The PDK used here is ASAP7 with modified .lib files: the timing, capacitance and power values were changed, while the .lef, .gds and wire RC files are unchanged. All results below are for the modified .lib, and differ from what the original PDK gives.

$ cat src/rtl/count_high_bit_stream.sv
// count_high_bit_stream
//
// Purpose:
//   Streaming, pipelined high-bit counter for the EyeTracker pixel path.
//   Each valid input word gets a popcount of its set bits (iMODE=0) or its
//   clear bits (iMODE=1). The result appears exactly two cycles after the
//   word is presented. Counts of words framed by iFIRST/iLAST are summed
//   into a saturating group total, which feeds the center-of-gravity
//   calculation.
//
// Ports:
//   iCLK         clock, rising edge
//   iRST_N       asynchronous active-low reset
//   iVALID       qualifies iBIT/iFIRST/iLAST/iMODE (no backpressure)
//   iBIT         data word, BIT_WIDTH bits
//   iFIRST       word opens a group
//   iLAST        word closes a group
//   iMODE        0 = count ones, 1 = count zeros
//   oWORD_VALID  per-word result strobe
//   oWORD_COUNT  per-word count, $clog2(BIT_WIDTH)+1 bits
//   oACC_VALID   one-cycle group-complete strobe
//   oACC_COUNT   saturating group total, held between strobes
//   oACC_OVF     group saturated, held with oACC_COUNT
//   oDROP        one-cycle pulse: an open group was discarded by a new iFIRST

module count_high_bit_stream #(
  parameter int BIT_WIDTH   = 32,
  parameter int CHUNK_WIDTH = 8,
  parameter int ACC_WIDTH   = 20
) (
  input  logic                         iCLK,
  input  logic                         iRST_N,
  input  logic                         iVALID,
  input  logic [BIT_WIDTH-1:0]         iBIT,
  input  logic                         iFIRST,
  input  logic                         iLAST,
  input  logic                         iMODE,
  output logic                         oWORD_VALID,
  output logic [$clog2(BIT_WIDTH):0]   oWORD_COUNT,
  output logic                         oACC_VALID,
  output logic [ACC_WIDTH-1:0]         oACC_COUNT,
  output logic                         oACC_OVF,
  output logic                         oDROP
);

  localparam int CNT_WIDTH   = $clog2(BIT_WIDTH) + 1;
  localparam int NUM_CHUNKS  = (BIT_WIDTH + CHUNK_WIDTH - 1) / CHUNK_WIDTH;
  localparam int CHUNK_CNT_W = $clog2(CHUNK_WIDTH) + 1;
  localparam int PAD_WIDTH   = NUM_CHUNKS * CHUNK_WIDTH;
  localparam int SUM_WIDTH   = ACC_WIDTH + 1;

  typedef enum logic {
    CLOSED = 1'b0,
    OPEN   = 1'b1
  } state_t;

  logic [BIT_WIDTH-1:0]   mode_word;
  logic [PAD_WIDTH-1:0]   padded;
  logic [CHUNK_CNT_W-1:0] chunk_acc;
  logic [CHUNK_CNT_W-1:0] chunk_cnt [NUM_CHUNKS];

  logic [CHUNK_CNT_W-1:0] s1_cnt [NUM_CHUNKS];
  logic                   s1_valid;
  logic                   s1_first;
  logic                   s1_last;

  logic [CNT_WIDTH-1:0]   word_cnt;
  logic [SUM_WIDTH-1:0]   sum_ext;
  logic [ACC_WIDTH-1:0]   next_acc;
  logic                   next_ovf;

  state_t                 state;
  logic [ACC_WIDTH-1:0]   acc;
  logic                   ovf;

  // Stage 1 combinational: the mode inversion happens before padding, so
  // the zero fill of a partial last chunk is never counted in either mode.
  always_comb begin
    mode_word = iMODE ? ~iBIT : iBIT;
    padded = '0;
    padded[BIT_WIDTH-1:0] = mode_word;
    chunk_acc = '0;
    for (int i = 0; i < NUM_CHUNKS; i++) begin
      chunk_acc = '0;
      for (int j = 0; j < CHUNK_WIDTH; j++) begin
        chunk_acc = chunk_acc + CHUNK_CNT_W'(padded[i*CHUNK_WIDTH + j]);
      end
      chunk_cnt[i] = chunk_acc;
    end
  end

  // Stage 1 registers: partial counts plus the qualified framing flags.
  // Flags are masked with iVALID so idle cycles can never frame a group.
  always_ff @(posedge iCLK or negedge iRST_N) begin
    if (!iRST_N) begin
      s1_valid <= 1'b0;
      s1_first <= 1'b0;
      s1_last  <= 1'b0;
      for (int i = 0; i < NUM_CHUNKS; i++) begin
        s1_cnt[i] <= '0;
      end
    end else begin
      s1_valid <= iVALID;
      s1_first <= iVALID & iFIRST;
      s1_last  <= iVALID & iLAST;
      if (iVALID) begin
        for (int i = 0; i < NUM_CHUNKS; i++) begin
          s1_cnt[i] <= chunk_cnt[i];
        end
      end
    end
  end

  // Stage 2 combinational: word total and the candidate group total.
  // A first word restarts the group; otherwise add with saturation, and the
  // carry out of the widened sum marks the overflow.
  always_comb begin
    word_cnt = '0;
    for (int i = 0; i < NUM_CHUNKS; i++) begin
      word_cnt = word_cnt + CNT_WIDTH'(s1_cnt[i]);
    end
    sum_ext = {1'b0, acc} + SUM_WIDTH'(word_cnt);
    if (s1_first) begin
      next_acc = ACC_WIDTH'(word_cnt);
      next_ovf = 1'b0;
    end else if (sum_ext[ACC_WIDTH]) begin
      next_acc = '1;
      next_ovf = 1'b1;
    end else begin
      next_acc = sum_ext[ACC_WIDTH-1:0];
      next_ovf = ovf;
    end
  end

  // Stage 2 registers and group state machine. Accumulation and reporting
  // share this stage, so the group strobe lines up with the last word's
  // own result strobe and no extra cycle is spent.
  always_ff @(posedge iCLK or negedge iRST_N) begin
    if (!iRST_N) begin
      state       <= CLOSED;
      acc         <= '0;
      ovf         <= 1'b0;
      oWORD_VALID <= 1'b0;
      oWORD_COUNT <= '0;
      oACC_VALID  <= 1'b0;
      oACC_COUNT  <= '0;
      oACC_OVF    <= 1'b0;
      oDROP       <= 1'b0;
    end else begin
      oWORD_VALID <= s1_valid;
      oACC_VALID  <= 1'b0;
      oDROP       <= 1'b0;
      if (s1_valid) begin
        oWORD_COUNT <= word_cnt;
        if (s1_first || state == OPEN) begin
          acc <= next_acc;
          ovf <= next_ovf;
        end
        if (s1_first && state == OPEN) begin
          oDROP <= 1'b1;
        end
        if (s1_last && (s1_first || state == OPEN)) begin
          oACC_VALID <= 1'b1;
          oACC_COUNT <= next_acc;
          oACC_OVF   <= next_ovf;
          state      <= CLOSED;
        end else if (s1_first) begin
          state <= OPEN;
        end
      end
    end
  end

endmodule

$ cat config.mk
export PLATFORM = asap7
export DESIGN_NAME = count_high_bit_stream
export DESIGN_NICKNAME = d
export VERILOG_FILES = /design/src/rtl/count_high_bit_stream.sv
export SDC_FILE = /design/constraint.sdc
export NUM_CORES = 1
export LEC_CHECK = 0
export BC_NLDM_LIB_FILES = /design/modified/asap7sc7p5t_AO_RVT_FF_nldm_211120.lib /design/modified/asap7sc7p5t_INVBUF_RVT_FF_nldm_220122.lib /design/modified/asap7sc7p5t_OA_RVT_FF_nldm_211120.lib /design/modified/asap7sc7p5t_SIMPLE_RVT_FF_nldm_211120.lib /design/modified/asap7sc7p5t_SEQ_RVT_FF_nldm_220123.lib
export BUFFER_PORTS_ARGS = -buffer_cell BUFx2_ASAP7_75t_R
export CAP_MARGIN = 20
export CORE_ASPECT_RATIO = 1.4
export CORE_UTILIZATION = 49
export CORNER = BC
export CTS_BUF_LIST = BUFx4_ASAP7_75t_R BUFx8_ASAP7_75t_R BUFx16f_ASAP7_75t_R
export CTS_CLUSTER_DIAMETER = 50
export DETAILED_ROUTE_END_ITERATION = 8
export GPL_ROUTABILITY_DRIVEN = 0
export GPL_TIMING_DRIVEN = 0
export PLACE_DENSITY = 0.73
export SLEW_MARGIN = 20
export SYNTH_ARGS = -nofsm -noshare
export SYNTH_HDL_FRONTEND = slang
export SYNTH_SLANG_ARGS = --single-unit
$ cat constraint.sdc
# times in ps, capacitances in fF
create_clock -name iCLK -period 343 [get_ports iCLK]
set_input_delay 34.3 -clock iCLK [delete_from_list [all_inputs] [get_ports iCLK]]
set_output_delay 34.3 -clock iCLK [all_outputs]
set_load 5 [all_outputs]
$ cat asap7_excerpts/config.mk
# From asap7/config.mk (excerpt)
# The design's config.mk overrides what is set with ?=.
export DONT_USE_CELLS          = *x1p*_ASAP7* *xp*_ASAP7*
export DONT_USE_CELLS          += SDF* ICG*
export IO_PLACER_H             ?= M4
export IO_PLACER_V             ?= M5
export PLACE_DENSITY ?= 0.60
export MIN_ROUTING_LAYER       ?= M2
export MIN_CLK_ROUTING_LAYER   ?= M4
export MAX_ROUTING_LAYER       ?= M7
$ cat asap7_excerpts/tech.lef
# From asap7/lef/asap7_tech_1x_201209.lef (excerpt)
LAYER M1
  TYPE ROUTING ;
  DIRECTION VERTICAL ;
  PITCH 0.036 ;
  WIDTH 0.018 ;
END M1
LAYER M2
  TYPE ROUTING ;
  DIRECTION HORIZONTAL ;
  WIDTH 0.018 ;
  PITCH 0.045 0.036 ;
END M2
LAYER M3
  TYPE ROUTING ;
  DIRECTION VERTICAL ;
  PITCH 0.036 ;
  WIDTH 0.018 ;
END M3
LAYER M4
  TYPE ROUTING ;
  DIRECTION HORIZONTAL ;
  PITCH 0.048 ;
  WIDTH 0.024 ;
END M4
LAYER M5
  TYPE ROUTING ;
  DIRECTION VERTICAL ;
  PITCH 0.048 ;
  WIDTH 0.024 ;
END M5
LAYER M6
  TYPE ROUTING ;
  DIRECTION HORIZONTAL ;
  PITCH 0.064 ;
  WIDTH 0.032 ;
END M6
LAYER M7
  TYPE ROUTING ;
  DIRECTION VERTICAL ;
  PITCH 0.064 ;
  WIDTH 0.032 ;
  TYPE ROUTING ;
  DIRECTION VERTICAL ;
END M7
# From asap7/lef/asap7sc7p5t_28_R_1x_220121a.lef (excerpt)
SITE asap7sc7p5t
  CLASS CORE ;
  SIZE 0.054 BY 0.270 ;
END asap7sc7p5t
$ cat asap7_excerpts/setRC.tcl
# From asap7/setRC.tcl (excerpt)
# kohm/um and fF/um, for estimates until the routed wires are extracted.
set_layer_rc -layer M2 -resistance 4.62311E-02 -capacitance 1.84542E-01
set_layer_rc -layer M3 -resistance 3.63251E-02 -capacitance 1.53955E-01
set_layer_rc -layer M4 -resistance 2.03083E-02 -capacitance 1.89434E-01
set_layer_rc -layer M5 -resistance 1.93005E-02 -capacitance 1.71593E-01
set_layer_rc -layer M6 -resistance 1.18619E-02 -capacitance 1.76146E-01
set_layer_rc -layer M7 -resistance 1.25311E-02 -capacitance 1.47030E-01
set_wire_rc -signal -resistance 3.23151E-02 -capacitance 1.73323E-01
set_wire_rc -clock -resistance 5.13971E-02 -capacitance 1.44549E-01
$ cat asap7_excerpts/modified/cells.lib
/* modified .lib (not the original values) */
/* An excerpt, not the whole library; the values are the modified ones that the flow read. Cells:
   for some kinds of gate, the type with the most total area after synthesis of run 1. It also
   covers part of the worst setup path after synthesis of run 1. Some of that path's arcs have their
   delay table, with only the index points near the path's slews and loads. Of an arc's conditions,
   only those that set its delay on the path are kept. Further tables are examples, with their first
   few index points only. All files have the units and conditions of the first. Everything else is
   left out. */
/* /design/modified/asap7sc7p5t_AO_RVT_FF_nldm_211120.lib (modified) */
library (asap7sc7p5t_AO_RVT_FF_nldm_211120) {
  delay_model : table_lookup;
  capacitive_load_unit (1,ff);
  leakage_power_unit : "1pW";
  time_unit : "1ps";
  voltage_unit : "1V";
  input_threshold_pct_fall : 50;
  input_threshold_pct_rise : 50;
  nom_voltage : 0.77;
  output_threshold_pct_fall : 50;
  output_threshold_pct_rise : 50;
  slew_lower_threshold_pct_fall : 10;
  slew_lower_threshold_pct_rise : 10;
  slew_upper_threshold_pct_fall : 90;
  slew_upper_threshold_pct_rise : 90;
  lu_table_template (delay_template_7x7_x1) {
    variable_1 : input_net_transition;
    variable_2 : total_output_net_capacitance;
  }
  cell (AO21x1_ASAP7_75t_R) {
    area : 0.08748;
    leakage_power () {
      value : 36.9068;
    }
    pin (Y) {
      direction : output;
      function : "(A1 * A2) + (B)";
      timing () {
        related_pin : "A2";
        timing_sense : positive_unate;
        timing_type : combinational;
        cell_fall (delay_template_7x7_x1) {
          index_1 ("10, 20, 40");
          index_2 ("0.72, 1.44, 2.88");
          values ( \
            "8.63898, 9.89312, 12.0752", \
            "10.1447, 11.4164, 13.6171", \
            "12.2788, 13.587, 15.8099" \
          );
        }
      }
    }
    pin (A1) {
      direction : input;
      capacitance : 0.675809;
    }
    pin (A2) {
      direction : input;
      capacitance : 0.691249;
    }
    pin (B) {
      direction : input;
      capacitance : 0.691565;
    }
  }
}
/* /design/modified/asap7sc7p5t_INVBUF_RVT_FF_nldm_220122.lib (modified) */
library (asap7sc7p5t_INVBUF_RVT_FF_nldm_211120) {
  lu_table_template (delay_template_7x7_x1) {
    variable_1 : input_net_transition;
    variable_2 : total_output_net_capacitance;
  }
  cell (BUFx2_ASAP7_75t_R) {
    area : 0.0729;
    leakage_power () {
      value : 48.708;
    }
    pin (Y) {
      direction : output;
      function : "A";
    }
    pin (A) {
      direction : input;
      capacitance : 0.507797;
    }
  }
  cell (BUFx3_ASAP7_75t_R) {
    area : 0.08748;
    pin (Y) {
      direction : output;
      function : "A";
      timing () {
        related_pin : "A";
        timing_sense : positive_unate;
        timing_type : combinational;
        cell_fall (delay_template_7x7_x1) {
          index_1 ("5, 10");
          index_2 ("5.76, 11.52");
          values ( \
            "14.3568, 18.5308", \
            "15.756, 19.9317" \
          );
        }
      }
    }
    pin (A) {
      direction : input;
      capacitance : 0.610291;
    }
  }
  cell (INVx1_ASAP7_75t_R) {
    area : 0.04374;
    leakage_power () {
      value : 25.1145;
    }
    pin (Y) {
      direction : output;
      function : "!A";
      timing () {
        related_pin : "A";
        timing_sense : negative_unate;
        timing_type : combinational;
        cell_rise (delay_template_7x7_x1) {
          index_1 ("10, 20");
          index_2 ("0.72, 1.44, 2.88");
          values ( \
            "6.28242, 8.33379, 11.9588", \
            "8.25202, 10.9769, 15.2706" \
          );
        }
      }
    }
    pin (A) {
      direction : input;
      capacitance : 0.717902;
    }
  }
}
/* /design/modified/asap7sc7p5t_OA_RVT_FF_nldm_211120.lib (modified) */
library (asap7sc7p5t_OA_RVT_FF_nldm_211120) {
  lu_table_template (delay_template_7x7_x1) {
    variable_1 : input_net_transition;
    variable_2 : total_output_net_capacitance;
  }
  cell (OA21x2_ASAP7_75t_R) {
    area : 0.10206;
    leakage_power () {
      value : 60.3804;
    }
    pin (Y) {
      direction : output;
      function : "(A1 * B) + (A2 * B)";
    }
    pin (A1) {
      direction : input;
      capacitance : 0.704927;
    }
    pin (A2) {
      direction : input;
      capacitance : 0.739279;
    }
    pin (B) {
      direction : input;
      capacitance : 0.725406;
    }
  }
  cell (OA22x2_ASAP7_75t_R) {
    area : 0.1458;
    pin (Y) {
      direction : output;
      function : "(A1 * B1) + (A1 * B2) + (A2 * B1) + (A2 * B2)";
      timing () {
        related_pin : "B1";
        timing_sense : positive_unate;
        timing_type : combinational;
        when : "(A1 * !A2 * !B2)";
        cell_rise (delay_template_7x7_x1) {
          index_1 ("5, 10, 20");
          index_2 ("1.44, 2.88");
          values ( \
            "11.1281, 12.8105", \
            "11.7898, 13.4816", \
            "13.0883, 14.7647" \
          );
        }
      }
    }
    pin (A1) {
      direction : input;
      capacitance : 0.696328;
    }
    pin (A2) {
      direction : input;
      capacitance : 0.740534;
    }
    pin (B1) {
      direction : input;
      capacitance : 0.642051;
    }
    pin (B2) {
      direction : input;
      capacitance : 0.704755;
    }
  }
}
/* /design/modified/asap7sc7p5t_SIMPLE_RVT_FF_nldm_211120.lib (modified) */
library (asap7sc7p5t_SIMPLE_RVT_FF_nldm_250407) {
  lu_table_template (delay_template_7x7) {
    variable_1 : input_net_transition;
    variable_2 : total_output_net_capacitance;
  }
  power_lut_template (power_template_7x7) {
    variable_1 : input_transition_time;
    variable_2 : total_output_net_capacitance;
  }
  cell (AND2x2_ASAP7_75t_R) {
    area : 0.08748;
    cell_leakage_power : 38.3836;
    leakage_power () {
      value : 38.3836;
    }
    pin (Y) {
      direction : output;
      function : "(A * B)";
      timing () {
        related_pin : "A";
        timing_sense : positive_unate;
        timing_type : combinational;
        cell_rise (delay_template_7x7) {
          index_1 ("5, 10, 20");
          index_2 ("1.44, 2.88, 5.76");
          values ( \
            "8.06289, 9.4435, 11.8251", \
            "8.60107, 9.98036, 12.3588", \
            "9.56153, 10.9481, 13.3336" \
          );
        }
      }
    }
    pin (A) {
      direction : input;
      capacitance : 0.565527;
    }
    pin (B) {
      direction : input;
      capacitance : 0.577011;
    }
  }
  cell (FAx1_ASAP7_75t_R) {
    area : 0.20412;
    cell_leakage_power : 68.3521;
    leakage_power () {
      value : 68.3521;
    }
    pin (CON) {
      direction : output;
      function : "(!A * !B) + (!A * !CI) + (!B * !CI)";
      internal_power () {
        related_pin : "CI";
        rise_power (power_template_7x7) {
          index_1 ("5, 10");
          index_2 ("0.72, 1.44");
          values ( \
            "0.625814, 0.630124", \
            "0.616604, 0.623363" \
          );
        }
      }
    }
    pin (SN) {
      direction : output;
      function : "(A * B * !CI) + (A * !B * CI) + (!A * B * CI) + (!A * !B * !CI)";
      timing () {
        related_pin : "CI";
        timing_sense : non_unate;
        timing_type : combinational;
        cell_fall (delay_template_7x7) {
          index_1 ("10, 20, 40");
          index_2 ("2.88, 5.76");
          values ( \
            "44.4712, 73.4578", \
            "46.9463, 75.9841", \
            "51.9547, 81.1207" \
          );
        }
      }
    }
    pin (A) {
      direction : input;
      capacitance : 1.87982;
    }
    pin (B) {
      direction : input;
      capacitance : 2.06262;
    }
    pin (CI) {
      direction : input;
      capacitance : 1.51919;
    }
  }
  cell (NAND2x1_ASAP7_75t_R) {
    area : 0.08748;
    cell_leakage_power : 30.6696;
    leakage_power () {
      value : 30.6696;
    }
    pin (Y) {
      direction : output;
      function : "(!A) + (!B)";
      timing () {
        related_pin : "A";
        timing_sense : negative_unate;
        timing_type : combinational;
        cell_rise (delay_template_7x7) {
          index_1 ("5, 10");
          index_2 ("0.72, 1.44, 2.88");
          values ( \
            "4.57541, 5.75675, 8.05309", \
            "5.54245, 6.73084, 9.04281" \
          );
        }
      }
    }
    pin (A) {
      direction : input;
      capacitance : 0.884764;
    }
    pin (B) {
      direction : input;
      capacitance : 0.886051;
    }
  }
  cell (NOR2x1_ASAP7_75t_R) {
    area : 0.08748;
    cell_leakage_power : 25.2301;
    leakage_power () {
      value : 25.2301;
    }
    pin (Y) {
      direction : output;
      function : "(!A * !B)";
    }
    pin (A) {
      direction : input;
      capacitance : 1.27464;
    }
    pin (B) {
      direction : input;
      capacitance : 1.2919;
    }
  }
  cell (NOR3x1_ASAP7_75t_R) {
    area : 0.16038;
    pin (Y) {
      direction : output;
      function : "(!A * !B * !C)";
      timing () {
        related_pin : "A";
        timing_sense : negative_unate;
        timing_type : combinational;
        cell_rise (delay_template_7x7) {
          index_1 ("5, 10, 20");
          index_2 ("2.88, 5.76, 11.52");
          values ( \
            "6.84079, 10.9999, 19.2414", \
            "7.59319, 11.7712, 20.0384", \
            "9.18632, 13.3778, 21.6448" \
          );
        }
      }
    }
    pin (A) {
      direction : input;
      capacitance : 1.67922;
    }
    pin (B) {
      direction : input;
      capacitance : 1.63389;
    }
    pin (C) {
      direction : input;
      capacitance : 1.58792;
    }
  }
  cell (OR3x1_ASAP7_75t_R) {
    area : 0.08748;
    cell_leakage_power : 40.7718;
    leakage_power () {
      value : 40.7718;
    }
    pin (Y) {
      direction : output;
      function : "(A) + (B) + (C)";
    }
    pin (A) {
      direction : input;
      capacitance : 0.732138;
    }
    pin (B) {
      direction : input;
      capacitance : 0.686769;
    }
    pin (C) {
      direction : input;
      capacitance : 0.72382;
    }
  }
  cell (OR4x1_ASAP7_75t_R) {
    area : 0.10206;
    pin (Y) {
      direction : output;
      function : "(A) + (B) + (C) + (D)";
      timing () {
        related_pin : "B";
        timing_sense : positive_unate;
        timing_type : combinational;
        cell_fall (delay_template_7x7) {
          index_1 ("5, 10");
          index_2 ("0.72, 1.44");
          values ( \
            "19.7021, 22.0951", \
            "20.4892, 22.8759" \
          );
        }
      }
    }
    pin (A) {
      direction : input;
      capacitance : 0.735762;
    }
    pin (B) {
      direction : input;
      capacitance : 0.687282;
    }
    pin (C) {
      direction : input;
      capacitance : 0.685814;
    }
    pin (D) {
      direction : input;
      capacitance : 0.706096;
    }
  }
  cell (TIEHIx1_ASAP7_75t_R) {
    area : 0.04374;
    cell_leakage_power : 0.363235;
    leakage_power () {
      value : 0.363235;
    }
    pin (H) {
      direction : output;
      function : "1";
    }
  }
  cell (XOR2x2_ASAP7_75t_R) {
    area : 0.16038;
    cell_leakage_power : 93.0548;
    leakage_power () {
      value : 93.0548;
    }
    pin (Y) {
      direction : output;
      function : "(A * !B) + (!A * B)";
      timing () {
        related_pin : "A";
        timing_sense : non_unate;
        timing_type : combinational;
        cell_rise (delay_template_7x7) {
          index_1 ("5, 10, 20");
          index_2 ("1.44, 2.88");
          values ( \
            "12.2049, 13.5708", \
            "12.9801, 14.3483", \
            "14.3284, 15.6977" \
          );
        }
      }
      internal_power () {
        related_pin : "B";
        rise_power (power_template_7x7) {
          index_1 ("5, 10, 20");
          index_2 ("1.44, 2.88, 5.76");
          values ( \
            "1.23394, 1.24683, 1.26809", \
            "1.22225, 1.23775, 1.25457", \
            "1.21564, 1.23017, 1.24902" \
          );
        }
      }
    }
    pin (A) {
      direction : input;
      capacitance : 0.906202;
    }
    pin (B) {
      direction : input;
      capacitance : 0.984383;
    }
  }
}
/* /design/modified/asap7sc7p5t_SEQ_RVT_FF_nldm_220123.lib (modified) */
library (asap7sc7p5t_SEQ_RVT_FF_nldm_220123) {
  lu_table_template (delay_template_7x7) {
    variable_1 : input_net_transition;
    variable_2 : total_output_net_capacitance;
  }
  power_lut_template (passive_power_template_7x1) {
    variable_1 : input_transition_time;
  }
  cell (DFFASRHQNx1_ASAP7_75t_R) {
    area : 0.37908;
    leakage_power () {
      value : 129.656;
    }
    pin (QN) {
      direction : output;
      function : "IQN";
      timing () {
        related_pin : "CLK";
        timing_sense : non_unate;
        timing_type : rising_edge;
        cell_fall (delay_template_7x7) {
          index_1 ("5, 10");
          index_2 ("0.72, 1.44, 2.88");
          values ( \
            "19.7221, 21.838, 25.2486", \
            "20.5495, 22.6681, 26.079" \
          );
        }
      }
    }
    pin (CLK) {
      direction : input;
      capacitance : 0.472963;
      internal_power () {
        when : "(!D * !RESETN * !SETN * !QN)";
        rise_power (passive_power_template_7x1) {
          index_1 ("5, 10");
          values ( \
            "0.364605, 0.359329" \
          );
        }
      }
    }
    pin (D) {
      direction : input;
      capacitance : 0.586023;
    }
    pin (RESETN) {
      direction : input;
      capacitance : 0.754734;
    }
    pin (SETN) {
      direction : input;
      capacitance : 1.09459;
    }
    ff (IQN,IQNN) {
      clear : "!SETN";
      clocked_on : "CLK";
      next_state : "!D";
      preset : "!RESETN";
    }
  }
}
# results with the modified .lib
## Cells and area after synthesis of run 1, for the excerpt's cell types

Instances and area:

| cell type | number | area (µm²) |
|---|---|---|
| DFFASRHQNx1 | 71 | 26.915 |
| FAx1 | 23 | 4.695 |
| XOR2x2 | 29 | 4.651 |
| AO21x1 | 39 | 3.412 |
| INVx1 | 74 | 3.237 |
| OA21x2 | 28 | 2.858 |
| NOR2x1 | 26 | 2.274 |
| AND2x2 | 24 | 2.100 |
| OR3x1 | 19 | 1.662 |
| NAND2x1 | 17 | 1.487 |
| BUFx2 | 20 | 1.458 |
| OA22x2 | 3 | 0.437 |
| OR4x1 | 4 | 0.408 |
| NOR3x1 | 2 | 0.321 |
| BUFx3 | 1 | 0.087 |
| TIEHIx1 | 1 | 0.044 |
| other types (20) | 120 | 15.222 |
| total | 501 | 71.267 |

## Cell delays on the worst setup path before layout of run 1

OpenSTA, ideal clock, no wires.

| start of the path | value |
|---|---|
| path kind | register to register |
| clock arrival at the launching flip-flop | 0.0 ps |

Arc by arc:

| cell type | arc | edges | input transition (ps) | output load (fF) | arc delay (ps) | output arrival (ps) |
|---|---|---|---|---|---|---|
| DFFASRHQNx1 | CLK -> QN | rise -> fall | 0.0 | 2.11 | 22.6 | 22.6 |
| INVx1 | A -> Y | fall -> rise | 12.3 | 1.88 | 10.1 | 32.7 |
| FAx1 | A -> CON | rise -> fall | 13.6 | 2.06 | 15.1 | 47.8 |
| FAx1 | CON -> SN | fall -> rise | 24.3 | 0.72 | 11.0 | 58.8 |
| INVx1 | A -> Y | rise -> fall | 20.6 | 1.52 | 10.0 | 68.8 |
| FAx1 | CI -> CON | fall -> rise | 12.0 | 4.29 | 27.9 | 96.7 |
| FAx1 | CON -> SN | rise -> fall | 51.6 | 1.39 | 15.3 | 111.9 |
| INVx2 | A -> Y | fall -> rise | 23.2 | 2.61 | 10.7 | 122.6 |
| FAx1 | CI -> SN | rise -> fall | 12.8 | 4.05 | 57.0 | 179.6 |
| FAx1 | A -> CON | fall -> rise | 50.8 | 1.52 | 22.8 | 202.4 |
| FAx1 | CI -> CON | rise -> fall | 31.5 | 3.41 | 24.4 | 226.8 |
| OA211x2 | C -> Y | fall -> fall | 35.4 | 0.69 | 23.7 | 250.5 |
| OR4x1 | B -> Y | fall -> fall | 6.3 | 0.99 | 20.8 | 271.3 |
| MAJx2 | C -> Y | fall -> fall | 9.4 | 2.99 | 18.9 | 290.2 |
| AO21x1 | A2 -> Y | fall -> fall | 10.3 | 2.03 | 10.8 | 301.0 |
| BUFx3 | A -> Y | fall -> fall | 7.8 | 9.40 | 17.8 | 318.8 |
| NOR3x1 | A -> Y | fall -> rise | 16.2 | 3.23 | 9.1 | 327.9 |
| BUFx6f | A -> Y | rise -> rise | 14.3 | 9.40 | 15.1 | 343.0 |
| OA22x2 | B1 -> Y | rise -> rise | 11.2 | 1.38 | 11.9 | 354.9 |
| AO21x1 | A2 -> Y | rise -> rise | 5.7 | 0.59 | 7.1 | 362.0 |

| at the end point | value |
|---|---|
| data arrival time | 362.0 ps |
| data required time | 335.2 ps |
| slack | -26.8 ps |

# results with the modified .lib
==> impl_summary.log, run 1 <==
INFO  metric run_status = complete, but fails checks
INFO  metric violations = setup timing
INFO  metric synth.yosys.seq_area_share = 37.77%
INFO  metric critPathLaunch = s1_cnt[1]
INFO  metric synthToLayoutAreaGrowth = 21.03%
INFO  metric fp.dieW = around 12 microns
INFO  metric path_clk_slew = around 13 ps
INFO  metric coreArea = 142.5 sq um
INFO  metric worst_path_largest_cell_delay = between 40 and 50 ps
INFO  metric setup_repair_after_global_routing_missed_its_margin = true
INFO  metric cts_inserted_buffers = 9
INFO  metric maxClockFrequency = between 2000 and 3000 MHz
INFO  metric filler_free_cell_count_of_the_finished_design = a little under 800
INFO  metric max-clock-path-buffers = 2
INFO  metric path_class = reg -> reg
INFO  metric gr-usage-m2 = 16.11%
INFO  metric vias = 4715
INFO  metric placed_area = 82.30 sq um
INFO  metric cts_tree = done
INFO  metric synth_top_area_share = 37.77%
INFO  metric cts.sink_count = 71
INFO  metric post-place-cells = around 740
INFO  metric drive_gt1_share = 41.27%
INFO  metric cp_data_arrival_time = about 380 ps
INFO  metric static-leakage-power = ~28 nW
INFO  metric dp_worst_slack = -60.72 ps
INFO  metric syn_area = 71.27 sq um
INFO  metric totalWireLength = 1.297 mm
INFO  metric h-tree-depth = 3
INFO  metric path_max_fanout = 5
INFO  metric endpoint_kind = flip-flop
INFO  metric m2_length = 419 microns
INFO  metric clock_insertion_delay_at_the_later_pin_of_the_skew_report = 39 ps
INFO  metric postLayoutSetupSlackWorst = -10.61 ps
INFO  metric post_route_clock_period_utilization = 103.1%
INFO  metric first_global_vias = 4671
INFO  metric post-synth-top-count-cell = INVx1_ASAP7_75t_R
INFO  metric gr-usage-m3 = 19.33%
INFO  metric hold_start = iLAST
INFO  metric grtUsagem4 = 2.731%
INFO  metric synth.area.top_cells = DFFASRHQNx1_ASAP7_75t_R (38%), FAx1_ASAP7_75t_R (6.6%), XOR2x2_ASAP7_75t_R (6.5%), XNOR2x2_ASAP7_75t_R (5.0%), AO21x1_ASAP7_75t_R (4.8%)
INFO  metric cts-root-buf = BUFx4_ASAP7_75t_R
INFO  metric cp_data_required_time = between 300 and 400 ps
INFO  metric synthesis.yosys.warnings = 1
INFO  metric yosys.cell_types.count = 36
INFO  metric synth_top_area_cell = DFFASRHQNx1_ASAP7_75t_R
INFO  metric grt_pass1_wl = 2.172 mm
INFO  metric post_synth_most_frequent_cells = INVx1_ASAP7_75t_R (74), DFFASRHQNx1_ASAP7_75t_R (71), AO21x1_ASAP7_75t_R (39)
INFO  metric synth-seq-cells = 71
INFO  metric setup.worst_path.start_class = flip-flop
INFO  metric hold_viol = 0
INFO  metric timing.critical_path.slowest_stage_cell = FAx1_ASAP7_75t_R
INFO  metric top_level_ports = 68
INFO  metric grt_most_used_layer = M3
INFO  metric grt_start_max_net_pins = 72
INFO  metric postSynth.asyncResetShare = 100.0%
INFO  metric post-route-cell-area = between 80 and 90 sq um
INFO  metric worstMarginPinSlew = 200.3 ps
INFO  metric syn_inst = 501
INFO  metric hold_path_class = in -> reg
INFO  metric synth-main-ff-cell = DFFASRHQNx1_ASAP7_75t_R
INFO  metric detailedRoute.firstPassIterationCount = 4
INFO  metric hold_ws = 4.634 ps
INFO  metric rr_startpoint = s1_cnt[1]
INFO  metric route.m3.wl = 738 microns
INFO  metric avgRoutedWirePerCell = around 1.7 microns
INFO  metric grt_util_all_layers = 8.386%
INFO  metric die_area = 198.4 sq um
INFO  metric num_antenna_cells = 0
INFO  metric final-max-slew-violation-count = 0
INFO  metric fin_nets = 734
INFO  metric wl_m4 = roughly 100 microns
INFO  metric drt.antenna.violating_nets = 0
INFO  metric maxCapViolCount = 0
INFO  metric timing.critical_path.mode_cell = FAx1_ASAP7_75t_R
INFO  metric via_per_inst = 6.045
INFO  metric cp_cell_sequence = INVx2, FAx1, FAx1, AND2x2, FAx1, BUFx3, FAx1, FAx1, BUFx3, BUFx3, BUFx3, OR3x1, AO21x2, OR3x1, BUFx6f, BUFx12f, AOI22x1, AO21x2
INFO  metric post-dp-hpwl = a little over 1 mm
INFO  metric initialDrtViolationCount = 94
INFO  metric drc_errors = 0
INFO  metric grt_overflow_total = 0
INFO  metric chipHeight = 16.27 microns
INFO  metric finalPower = 0.002696 W
INFO  metric slew_headroom = 37.40%
INFO  metric rows = 52
INFO  metric final-setup-viol-count = 33
INFO  metric pwr_density_cell = roughly 31000 mW/mm^2
INFO  metric start_util = 50.00%
INFO  metric syn_avg_cell_area = 0.1422 sq um
INFO  metric vdd_drop_max = between 15 and 20 mV
INFO  metric period_needed = 353.6 ps
INFO  metric fin_skew = 3.230 ps
INFO  metric portBuffers = 66
cell usage in the layout, fill, tap and decap left out, types with 2 or more instances in the layout:
| master | n |
|---|---|
| NOR2x1_ASAP7_75t_R | 26 |
| AO32x1_ASAP7_75t_R | 2 |
| OR3x1_ASAP7_75t_R | 19 |
| INVx1_ASAP7_75t_R | 69 |
| OR2x2_ASAP7_75t_R | 14 |
| OA211x2_ASAP7_75t_R | 5 |
| XOR2x2_ASAP7_75t_R | 29 |
| XNOR2x2_ASAP7_75t_R | 22 |
| AND3x1_ASAP7_75t_R | 9 |
| AO21x1_ASAP7_75t_R | 36 |
| AOI211x1_ASAP7_75t_R | 2 |
| BUFx4_ASAP7_75t_R | 12 |
| AOI21x1_ASAP7_75t_R | 12 |
| OA21x2_ASAP7_75t_R | 28 |
| OAI22x1_ASAP7_75t_R | 10 |
| OAI21x1_ASAP7_75t_R | 11 |
| BUFx2_ASAP7_75t_R | 86 |
| AOI22x1_ASAP7_75t_R | 5 |
| MAJx2_ASAP7_75t_R | 7 |
| FAx1_ASAP7_75t_R | 23 |
| OR4x1_ASAP7_75t_R | 4 |
| BUFx3_ASAP7_75t_R | 18 |
| OA22x2_ASAP7_75t_R | 3 |
| NOR3x1_ASAP7_75t_R | 2 |
| NAND2x1_ASAP7_75t_R | 17 |
| AO22x1_ASAP7_75t_R | 4 |
| DFFASRHQNx1_ASAP7_75t_R | 71 |
| BUFx6f_ASAP7_75t_R | 10 |
| INVx2_ASAP7_75t_R | 8 |
| AO21x2_ASAP7_75t_R | 9 |
| AND2x2_ASAP7_75t_R | 24 |
| AND4x1_ASAP7_75t_R | 3 |
| TIEHIx1_ASAP7_75t_R | 71 |
layout make-up:
cell class              instances  area (sq um)
fillers                       763         56.28
multi-input cells             329         38.81
flip-flops and latches         71         26.91
repair buffers                 91         7.305
inverters                      75         3.368
tie cells                      71         3.106
well taps                     104         3.033
plain buffers                  25         2.377
clock buffers                  12         1.225
clock inverters                 2        0.1166
critical path: cells and delay by family, from the launching register on:
| family | cells | cell delay [ps] |
|---|---|---|
| buf+inv | 7 | 86 |
| simple gates | 3 | 54 |
| flops | 1 | 25 |
| compound gates | 3 | 33 |
| fa+ha+maj | 5 | 142 |
power by group:
part	internal (W)	total (W)	switching [W]
registers	0.000387	0.000434	0.0000468
clock network	0.0000816	0.000178	0.0000962
logic	0.00109	0.00208	0.000992
per-layer routing:
layer / vias to the layer above / part of all wire [%]
M7: - / 0
M6: 0 / 0
M5: 0 / 2.5
M4: 34 / 8.0
M3: 215 / 57
M2: 2619 / 32
M1: 1847 / -
final timing paths:
path                                  end  slack (ps)  cells after the start
min in group asynchronous   oACC_COUNT[8]          45                      1
setup / recovery            oACC_COUNT[4]         -11                     18
hold reg to reg            oACC_COUNT[11]          21                      1
setup reg to reg            oACC_COUNT[4]         -11                     18
hold / removal                    s1_last           5                      2
max in group asynchronous          acc[0]         260                      1
registers in the layout, indices dropped and copies added (netlist names):
name         count
oDROP            1
s1_first         1
oACC_OVF         1
oWORD_COUNT      6
oWORD_VALID      1
acc             20
s1_valid         1
ovf              1
oACC_VALID       1
s1_cnt          16
state            1
s1_last          1
oACC_COUNT      20
cells by family after synthesis:
logic type,after synthesis,synth area share [%]
buffers and inverters,100,7.774
XOR/XNOR,51,11.48
adder cells (fa/ha/maj),30,7.876
other,1,0.06137
AND/OR/NAND/NOR,120,15.24
AO/OA/AOI/OAI,128,19.80
flip-flops,71,37.77
what timing repair did:
action                                 4_1_cts  5_1_grt
gates resized for setup                     15        2
endpoints found under the hold margin        1        0
setup endpoints to repair                   42       42
setup buffers                               17        4
hold buffers                                 1        0
pin swaps                                   14       21
cloned                                       3        0
stage by stage:
| stage | utilization (%) | TNS (ps) |
|---|---|---|
| 3_5_place_dp | 57.74 | -2141 |
| 3_3_place_gp | 57.74 | -2032 |
| 4_1_cts | 60.18 | -179.1 |
| 5_1_grt | 60.52 | -662.0 |
| 6_report | 60.52 | -214.2 |
| 2_1_floorplan | - | -603.0 |
(Power assumes the default switching activity.)
==> run 2, diff against run 1 <==
--- a/config.mk
+++ b/config.mk
@@ -16,7 +16,9 @@
 export DETAILED_ROUTE_END_ITERATION = 8
 export GPL_ROUTABILITY_DRIVEN = 0
 export GPL_TIMING_DRIVEN = 0
-export PLACE_DENSITY = 0.73
+export MAX_ROUTING_LAYER = M5
+export PLACE_DENSITY = 0.77
+export SETUP_SLACK_MARGIN = 5.0
 export SLEW_MARGIN = 20
 export SYNTH_ARGS = -nofsm -noshare
 export SYNTH_HDL_FRONTEND = slang
# results with the modified .lib
==> run 2 against run 1 <==
Against the previous run: the run still ends with setup timing unresolved; clock skew decreased by 0.50 ps; wire length rose by 1.5%; non-clock buffer count grew 5; sequential share of layout area shrank 0.37 points; combinational power rose by 6%; worst setup slack better by 0.60 ps; via count increased by 2.3%; final area increased by 1.2%; utilization rose by 0.73 points; hold slack got worse by 0.10 ps; critical path depth grew 2; sequential power hardly changed; critical path type unchanged; largest power group unchanged; highest routed layer unchanged.
==> impl_summary.log, run 2 (same netlist as run 1, synthesis figures left out) <==
INFO  metric run_status = complete, but fails checks
INFO  metric violations = setup timing
INFO  metric multi_input_area = 38.93 sq um (+0.30%)
INFO  metric fillerInstances = 758 (-0.66%)
INFO  metric fin_nets = 739 (+0.68%)
INFO  metric clock_insertion_delay_at_the_later_pin_of_the_skew_report = 39 ps (about the same)
INFO  metric endpoint_kind = flip-flop
INFO  metric final_cell_mix = BUFx2_ASAP7_75t_R (86), DFFASRHQNx1_ASAP7_75t_R (71), TIEHIx1_ASAP7_75t_R (71), INVx1_ASAP7_75t_R (67), AO21x1_ASAP7_75t_R (36)
INFO  metric cp_data_required_time = 374 ps (about the same)
INFO  metric final-max-slew-violation-count = 0 (unchanged)
INFO  metric slew_headroom = 35.56% (-1.8 points)
INFO  metric timing.reg2reg.setup_slack = -10 ps (about the same)
INFO  metric avgRoutedWirePerCell = 1.674 microns (+0.69%)
INFO  metric post_route_clock_period_utilization = 102.9% (-0.18 points)
INFO  metric vdd_drop_max = 15.26 mV (-14%)
INFO  metric setup.worst_path.start_class = flip-flop
INFO  metric detailedRoute.firstPassIterationCount = 4 (unchanged)
INFO  metric num_antenna_cells = 0 (unchanged)
INFO  metric gr-usage-m3 = 20.29% (+0.96 points)
INFO  metric initialDrtViolationCount = 96 (+2.1%)
INFO  metric post-dp-hpwl = 1.032 mm (+2.0%)
INFO  metric final_common_cell = BUFx2_ASAP7_75t_R
INFO  metric setup_repair_after_global_routing_missed_its_margin = true
INFO  metric drt.antenna.violating_nets = 0 (unchanged)
INFO  metric grt_util_all_layers = 11.02% (+2.6 points)
INFO  metric hold_path_class = in -> reg
INFO  metric period_needed = 353.0 ps (-0.6012 ps)
INFO  metric postLayoutSetupSlackWorst = -10.01 ps (+0.6012 ps)
INFO  metric fin_skew = 2.729 ps (-0.5009 ps)
INFO  metric grt_pass1_wl = 2.197 mm (+1.2%)
INFO  metric cts-root-buf = BUFx4_ASAP7_75t_R
INFO  metric largest_registers = acc: 20 flops, oACC_COUNT: 20 flops, s1_cnt: 16 flops
INFO  metric worstMarginPinSlew = 206.2 ps (+5.882 ps)
INFO  metric cts.sink_count = 71 (unchanged)
INFO  metric vias = 4825 (+2.3%)
INFO  metric die_area = 198.4 sq um (unchanged)
INFO  metric hold_ws = 4.533 ps (-0.1014 ps)
INFO  metric top_level_ports = 68 (unchanged)
INFO  metric coreArea = 142.5 sq um (unchanged)
INFO  metric gr-usage-m2 = 16.03% (-0.075 points)
INFO  metric drc_errors = 0 (unchanged)
INFO  metric path_clk_slew = 13 ps (about the same)
INFO  metric util_after_layout = 61.24% (+0.73 points)
INFO  metric grt_overflow_total = 0 (unchanged)
INFO  metric via_per_inst = 6.139 (+1.6%)
INFO  metric grtUsagem4 = 2.129% (-0.60 points)
INFO  metric rows = 52 (unchanged)
INFO  metric ff_latch_area = 26.91 sq um (unchanged)
INFO  metric maxCapViolCount = 0 (unchanged)
INFO  metric fp.dieW = 12.19 microns (unchanged)
INFO  metric cp_data_arrival_time = 384 ps (about the same)
INFO  metric placed_area = 82.33 sq um (about the same)
INFO  metric totalWireLength = 1.316 mm (+1.5%)
INFO  metric pwr_density_cell = 32700 mW/mm^2 (+4.6%)
INFO  metric max-clock-path-buffers = 2 (unchanged)
INFO  metric drive_gt1_share = 42.38% (+1.1 points)
INFO  metric path_class = reg -> reg
INFO  metric first_global_vias = 4813 (+3.0%)
INFO  metric static-leakage-power = 28.16 nW (+1.7%)
INFO  metric grt_start_max_net_pins = 72 (unchanged)
INFO  metric path_max_fanout = 5 (unchanged)
INFO  metric maxClockFrequency = 2833 MHz (+0.17%)
INFO  metric synthToLayoutAreaGrowth = 22.48%
INFO  metric portBuffers = 66 (unchanged)
INFO  metric hold_viol = 0 (unchanged)
INFO  metric chipHeight = 16.27 microns (unchanged)
INFO  metric cts_inserted_buffers = 9 (unchanged)
INFO  metric grt_most_used_layer = M3
INFO  metric start_util = 50.00% (unchanged)
INFO  metric post-route-cell-area = 87.29 sq um (+1.2%)
INFO  metric cts_tree = done
INFO  metric final-setup-viol-count = 34 (+3.0%)
INFO  metric h-tree-depth = 3 (unchanged)
run 2: cell types whose count changed in the layout (fill, tap and decap cells not counted):
cell	delta
BUFx6f_ASAP7_75t_R	+1
NOR2x1_ASAP7_75t_R	-2
INVx2_ASAP7_75t_R	-1
BUFx8_ASAP7_75t_R	+3
BUFx3_ASAP7_75t_R	+5
BUFx4f_ASAP7_75t_R	-1
NOR2x2_ASAP7_75t_R	+2
INVx3_ASAP7_75t_R	+1
INVx1_ASAP7_75t_R	-2
run 2: per-stage QoR:
stage / power, W / setup slack (ps) / TNS, ps / cells
finish: 0.002854 / -10.01 / -202.3 / 786
global route: 0.002951 / -21.53 / -679.2 / 786
CTS: 0.002705 / -16.05 / -425.2 / 778
detailed placement: 0.002280 / -57.39 / -1991 / 741
global placement: 0.002250 / -55.44 / -1903 / 741
floorplan: 0.002107 / -22.99 / -595.8 / 571
run 2: worst paths after layout:
check,from,endpoint,depth (start not counted)
worst max-delay path,s1_cnt[1],oACC_COUNT[1],20
worst min-delay path,iFIRST,s1_first,2
worst max register to register,s1_cnt[1],oACC_COUNT[1],20
worst min register to register,oACC_COUNT[11],oACC_COUNT[11],1
max in group asynchronous,iRST_N,acc[4],1
min in group asynchronous,iRST_N,oACC_COUNT[12],1
run 2: final cells by class:
class / instances / share of cell area [%]
multi-input cells: 329 / 44.60
flip-flops and latches: 71 / 30.83
repair buffers: 96 / 8.903
plain buffers: 25 / 2.723
well taps: 104 / 3.474
clock buffers: 15 / 2.004
inverters: 75 / 3.908
tie cells: 71 / 3.558
run 2: critical path: stages, from the launching register on:
cell and delay [ps]:
DFFASRHQNx1_ASAP7_75t_R 25, INVx2_ASAP7_75t_R 9, FAx1_ASAP7_75t_R 33, FAx1_ASAP7_75t_R 45
BUFx3_ASAP7_75t_R 17, XOR2x2_ASAP7_75t_R 14, INVx3_ASAP7_75t_R 5, FAx1_ASAP7_75t_R 11
INVx1_ASAP7_75t_R 12, FAx1_ASAP7_75t_R 20, FAx1_ASAP7_75t_R 19, BUFx3_ASAP7_75t_R 16
AND4x1_ASAP7_75t_R 6, OR4x1_ASAP7_75t_R 21, MAJx2_ASAP7_75t_R 17, AO21x2_ASAP7_75t_R 12
OR3x1_ASAP7_75t_R 17, BUFx6f_ASAP7_75t_R 12, BUFx12f_ASAP7_75t_R 11, AOI22x1_ASAP7_75t_R 7
AO21x2_ASAP7_75t_R 10
run 2: routing by layer:
| metal | vias up | routed length, microns |
|---|---|---|
| M5 | 0 | 28 |
| M7 | - | 0 |
| M1 | 1857 | - |
| M6 | 0 | 0 |
| M3 | 234 | 765 |
| M2 | 2702 | 423 |
| M4 | 32 | 98 |
run 2: power by group:
| group | leakage (nW) | internal (W) | switching [W] |
|---|---|---|---|
| sequential | 5.23 | 0.000388 | 0.0000468 |
| combinational | 22.2 | 0.00118 | 0.00103 |
| clock | 0.767 | 0.000117 | 0.0000945 |
| total | 28.2 | 0.00169 | 0.00117 |
run 2: timing repair:
| item | in CTS | in global routing |
|---|---|---|
| hold buffers | 1 | 0 |
| endpoints found under the setup margin | 42 | 42 |
| resized for setup | 18 | 4 |
| setup buffers | 18 | 8 |
| pin swaps | 23 | 21 |
| cloned | 3 | 0 |
| hold endpoints to repair | 1 | 0 |
==> run 3, diff against run 2 <==
--- a/config.mk
+++ b/config.mk
@@ -8,7 +8,6 @@
 export BC_NLDM_LIB_FILES = /design/modified/asap7sc7p5t_AO_RVT_FF_nldm_211120.lib /design/modified/asap7sc7p5t_INVBUF_RVT_FF_nldm_220122.lib /design/modified/asap7sc7p5t_OA_RVT_FF_nldm_211120.lib /design/modified/asap7sc7p5t_SIMPLE_RVT_FF_nldm_211120.lib /design/modified/asap7sc7p5t_SEQ_RVT_FF_nldm_220123.lib
 export BUFFER_PORTS_ARGS = -buffer_cell BUFx2_ASAP7_75t_R
 export CAP_MARGIN = 20
-export CORE_ASPECT_RATIO = 1.4
 export CORE_UTILIZATION = 49
 export CORNER = BC
 export CTS_BUF_LIST = BUFx4_ASAP7_75t_R BUFx8_ASAP7_75t_R BUFx16f_ASAP7_75t_R
# results with the modified .lib
==> run 3 against run 2 <==
Against the previous run: the run still ends with setup timing unresolved; fmax is 1.7% lower; hold slack worse by 0.081 ps; critical endpoint is now acc[4]; sequential cell count stayed put; utilization is 0.24 points lower; clock skew is 0.25 ps lower; cell count is 2.2% lower; final area is 0.47% lower.
==> impl_summary.log, run 3 (same netlist as run 1, synthesis figures left out) <==
INFO  metric run_status = complete, but fails checks
INFO  metric violations = setup timing
INFO  metric hold_viol = 0 (unchanged)
INFO  metric hold_path_class = in -> reg
INFO  metric coreArea = 142.4 sq um (about the same)
INFO  metric critical_path.top_delay_family = adder cells
INFO  metric path_clk_slew = 14 ps (about the same)
INFO  metric finalPower = 0.002774 W (-2.8%)
INFO  metric endpoint_kind = flip-flop
INFO  metric cts_tree = done
INFO  metric final-max-slew-violation-count = 0 (unchanged)
INFO  metric synthToLayoutAreaGrowth = 21.91%
INFO  metric final_common_cell = BUFx2_ASAP7_75t_R
INFO  metric largest_registers = acc: 20 flops, oACC_COUNT: 20 flops, s1_cnt: 16 flops
INFO  metric fin_skew = 2.480 ps (-0.2494 ps)
INFO  metric num_antenna_cells = 0 (unchanged)
INFO  metric tns = -375.0 ps (-172.8 ps)
INFO  metric initialDrtViolationCount = 78 (-19%)
INFO  metric post-dp-hpwl = 997.3 microns (-3.4%)
INFO  metric fp.dieW = 14.06 microns (+15%)
INFO  metric detailedRoute.firstPassIterationCount = 4 (unchanged)
INFO  metric h-tree-depth = 3 (unchanged)
INFO  metric top_level_ports = 68 (unchanged)
INFO  metric cp_data_arrival_time = 389 ps (+6 ps)
INFO  metric fillerInstances = 714 (-5.8%)
INFO  metric vdd_drop_max = 14.34 mV (-6.0%)
INFO  metric grt_pass1_wl = 2.146 mm (-2.3%)
INFO  metric portBuffers = 66 (unchanged)
INFO  metric setup_repair_after_global_routing_missed_its_margin = true
INFO  metric rr_startpoint = s1_cnt[2]
INFO  metric first_global_vias = 4706 (-2.2%)
INFO  metric route.m3.wl = 674 microns (-12%)
INFO  metric fin_nets = 739 (unchanged)
INFO  metric critPathLaunch = s1_cnt[2]
INFO  metric final-setup-viol-count = 41 (+21%)
INFO  metric wl_m4 = 120 microns (+22%)
INFO  metric m2_length = 463 microns (+9.5%)
INFO  metric totalWireLength = 1.288 mm (-2.1%)
INFO  metric worstMarginPinSlew = 204.3 ps (-1.865 ps)
INFO  metric path_max_fanout = 5 (unchanged)
INFO  metric clock_insertion_delay_at_the_later_pin_of_the_skew_report = 39 ps (about the same)
INFO  metric setup.worst_path.start_class = flip-flop
INFO  metric slew_headroom = 36.15% (+0.58 points)
INFO  metric pwr_density_cell = 31920 mW/mm^2 (-2.4%)
INFO  metric post-place-cells = 725 (-2.2%)
INFO  metric grt_util_all_layers = 10.86% (-0.16 points)
INFO  metric timing.critical_path.slowest_stage_cell = FAx1_ASAP7_75t_R
INFO  metric via_per_inst = 6.276 (+2.2%)
INFO  metric hold_start = iFIRST
INFO  metric util_after_layout = 61.01% (-0.24 points)
INFO  metric drc_errors = 0 (unchanged)
INFO  metric cp_data_required_time = 373 ps (about the same)
INFO  metric cts-root-buf = BUFx4_ASAP7_75t_R
INFO  metric cts_inserted_buffers = 9 (unchanged)
INFO  metric cp_cell_sequence = INVx2, FAx1, INVx1, FAx1, INVx2, FAx1, BUFx3, FAx1, FAx1, OA211x2, OR4x1, MAJx2, AO21x2, OR3x1, BUFx6f, BUFx12f, AOI22x1, AO21x2
INFO  metric static-leakage-power = 28.36 nW (+0.68%)
INFO  metric drt.antenna.violating_nets = 0 (unchanged)
INFO  metric period_needed = 359.0 ps (+5.996 ps)
INFO  metric worst_path_largest_cell_delay = 35 ps (-10 ps)
INFO  metric drive_gt1_share = 42.58% (+0.21 points)
INFO  metric timing.critical_path.mode_cell = FAx1_ASAP7_75t_R
INFO  metric rows = 44 (-15%)
INFO  metric maxClockFrequency = 2785 MHz (-1.7%)
INFO  metric final_cell_mix = BUFx2_ASAP7_75t_R (86), DFFASRHQNx1_ASAP7_75t_R (71), TIEHIx1_ASAP7_75t_R (71), INVx1_ASAP7_75t_R (67), AO21x1_ASAP7_75t_R (36)
INFO  metric max-clock-path-buffers = 2 (unchanged)
INFO  metric maxCapViolCount = 0 (unchanged)
INFO  metric grt_start_max_net_pins = 72 (unchanged)
INFO  metric critPathBufInv = 6 (-1)
INFO  metric avgRoutedWirePerCell = 1.675 microns (about the same)
INFO  metric vias = 4826 (+0.021%)
INFO  metric grt_overflow_total = 0 (unchanged)
INFO  metric filler_free_cell_count_of_the_finished_design = 769 (-2.2%)
INFO  metric postLayoutSetupSlackWorst = -16.01 ps (-5.996 ps)
INFO  metric die_area = 197.7 sq um (-0.35%)
INFO  metric chipHeight = 14.06 microns (-14%)
INFO  metric start_util = 50.04% (about the same)
INFO  metric post_route_clock_period_utilization = 104.7% (+1.7 points)
INFO  metric cts.sink_count = 71 (unchanged)
INFO  metric path_class = reg -> reg
run 3: changes by cell type in the layout (fill, tap and decap cells not counted), moves of 2 or more:
cell	previous run	this run
BUFx3_ASAP7_75t_R	23	21
BUFx4f_ASAP7_75t_R	0	2
INVx2_ASAP7_75t_R	7	9
NOR2x1_ASAP7_75t_R	24	22
NOR2x2_ASAP7_75t_R	2	4
run 3: path summary, 6_finish.rpt:
check / endpoint / slack (ps) / cells past startpoint
worst min register to register: oACC_COUNT[10] / 21 / 1
max in group asynchronous: oWORD_COUNT[4] / 259 / 1
worst max register to register: acc[4] / -16 / 18
worst max-delay path: acc[4] / -16 / 18
worst min-delay path: s1_first / 4 / 2
min in group asynchronous: oACC_COUNT[19] / 45 / 1
run 3: worst reg2reg max path, delay by kind of cell, from the launching register on:
family          cells  stage delay (ps)
simple gates        2               41
buf+inv             6               75
flops               1               25
compound gates      4               55
fa+ha+maj           6              155
run 3: cell type report:
type / count / area [sq um] / area share (%)
buffer: 25 / 2.493 / 2.870
clock buffer: 13 / 1.473 / 1.695
clock inverter: 1 / 0.05832 / 0.06713
inverter: 75 / 3.397 / 3.910
multi-input combinational: 329 / 39.05 / 44.94
sequential: 71 / 26.91 / 30.98
tap: 88 / 2.566 / 2.954
tie: 71 / 3.106 / 3.574
timing repair buffer: 96 / 7.829 / 9.012
run 3: where the power goes:
group	internal, W	switching (W)	leakage [nW]
registers	0.000388	0.0000466	5.23
clock network	0.0000991	0.0000943	0.664
logic	0.00114	0.00100	22.5
total	0.00163	0.00115	28.4
run 3: per-stage QoR:
step | cell area [sq um] | worst slack (ps) | hold WS [ps]
2_1_floorplan | 74.49 | -22.99 | 20.34
3_3_place_gp | 81.87 | -54.67 | 20.96
3_5_place_dp | 81.87 | -61.65 | 21.23
4_1_cts | 86.27 | -13.76 | 3.464
5_1_grt | 86.88 | -27.65 | 2.296
6_report | 86.88 | -16.01 | 4.452
run 3: metal layers:
metal,track usage (%),vias to the layer above,share of wire [%]
M7,-,-,0
M6,-,0,0
M5,2.323,0,2.3
M4,2.246,30,9.3
M3,17.81,273,52
M2,18.16,2666,36
M1,-,1857,-
run 3: timing repair:
action,4_1_cts,5_1_grt
hold buffers,1,0
gates cloned,2,1
setup endpoints to repair,42,42
pin swaps,19,20
endpoints found under the hold margin,1,0
gates resized for setup,19,4
setup buffers,21,5
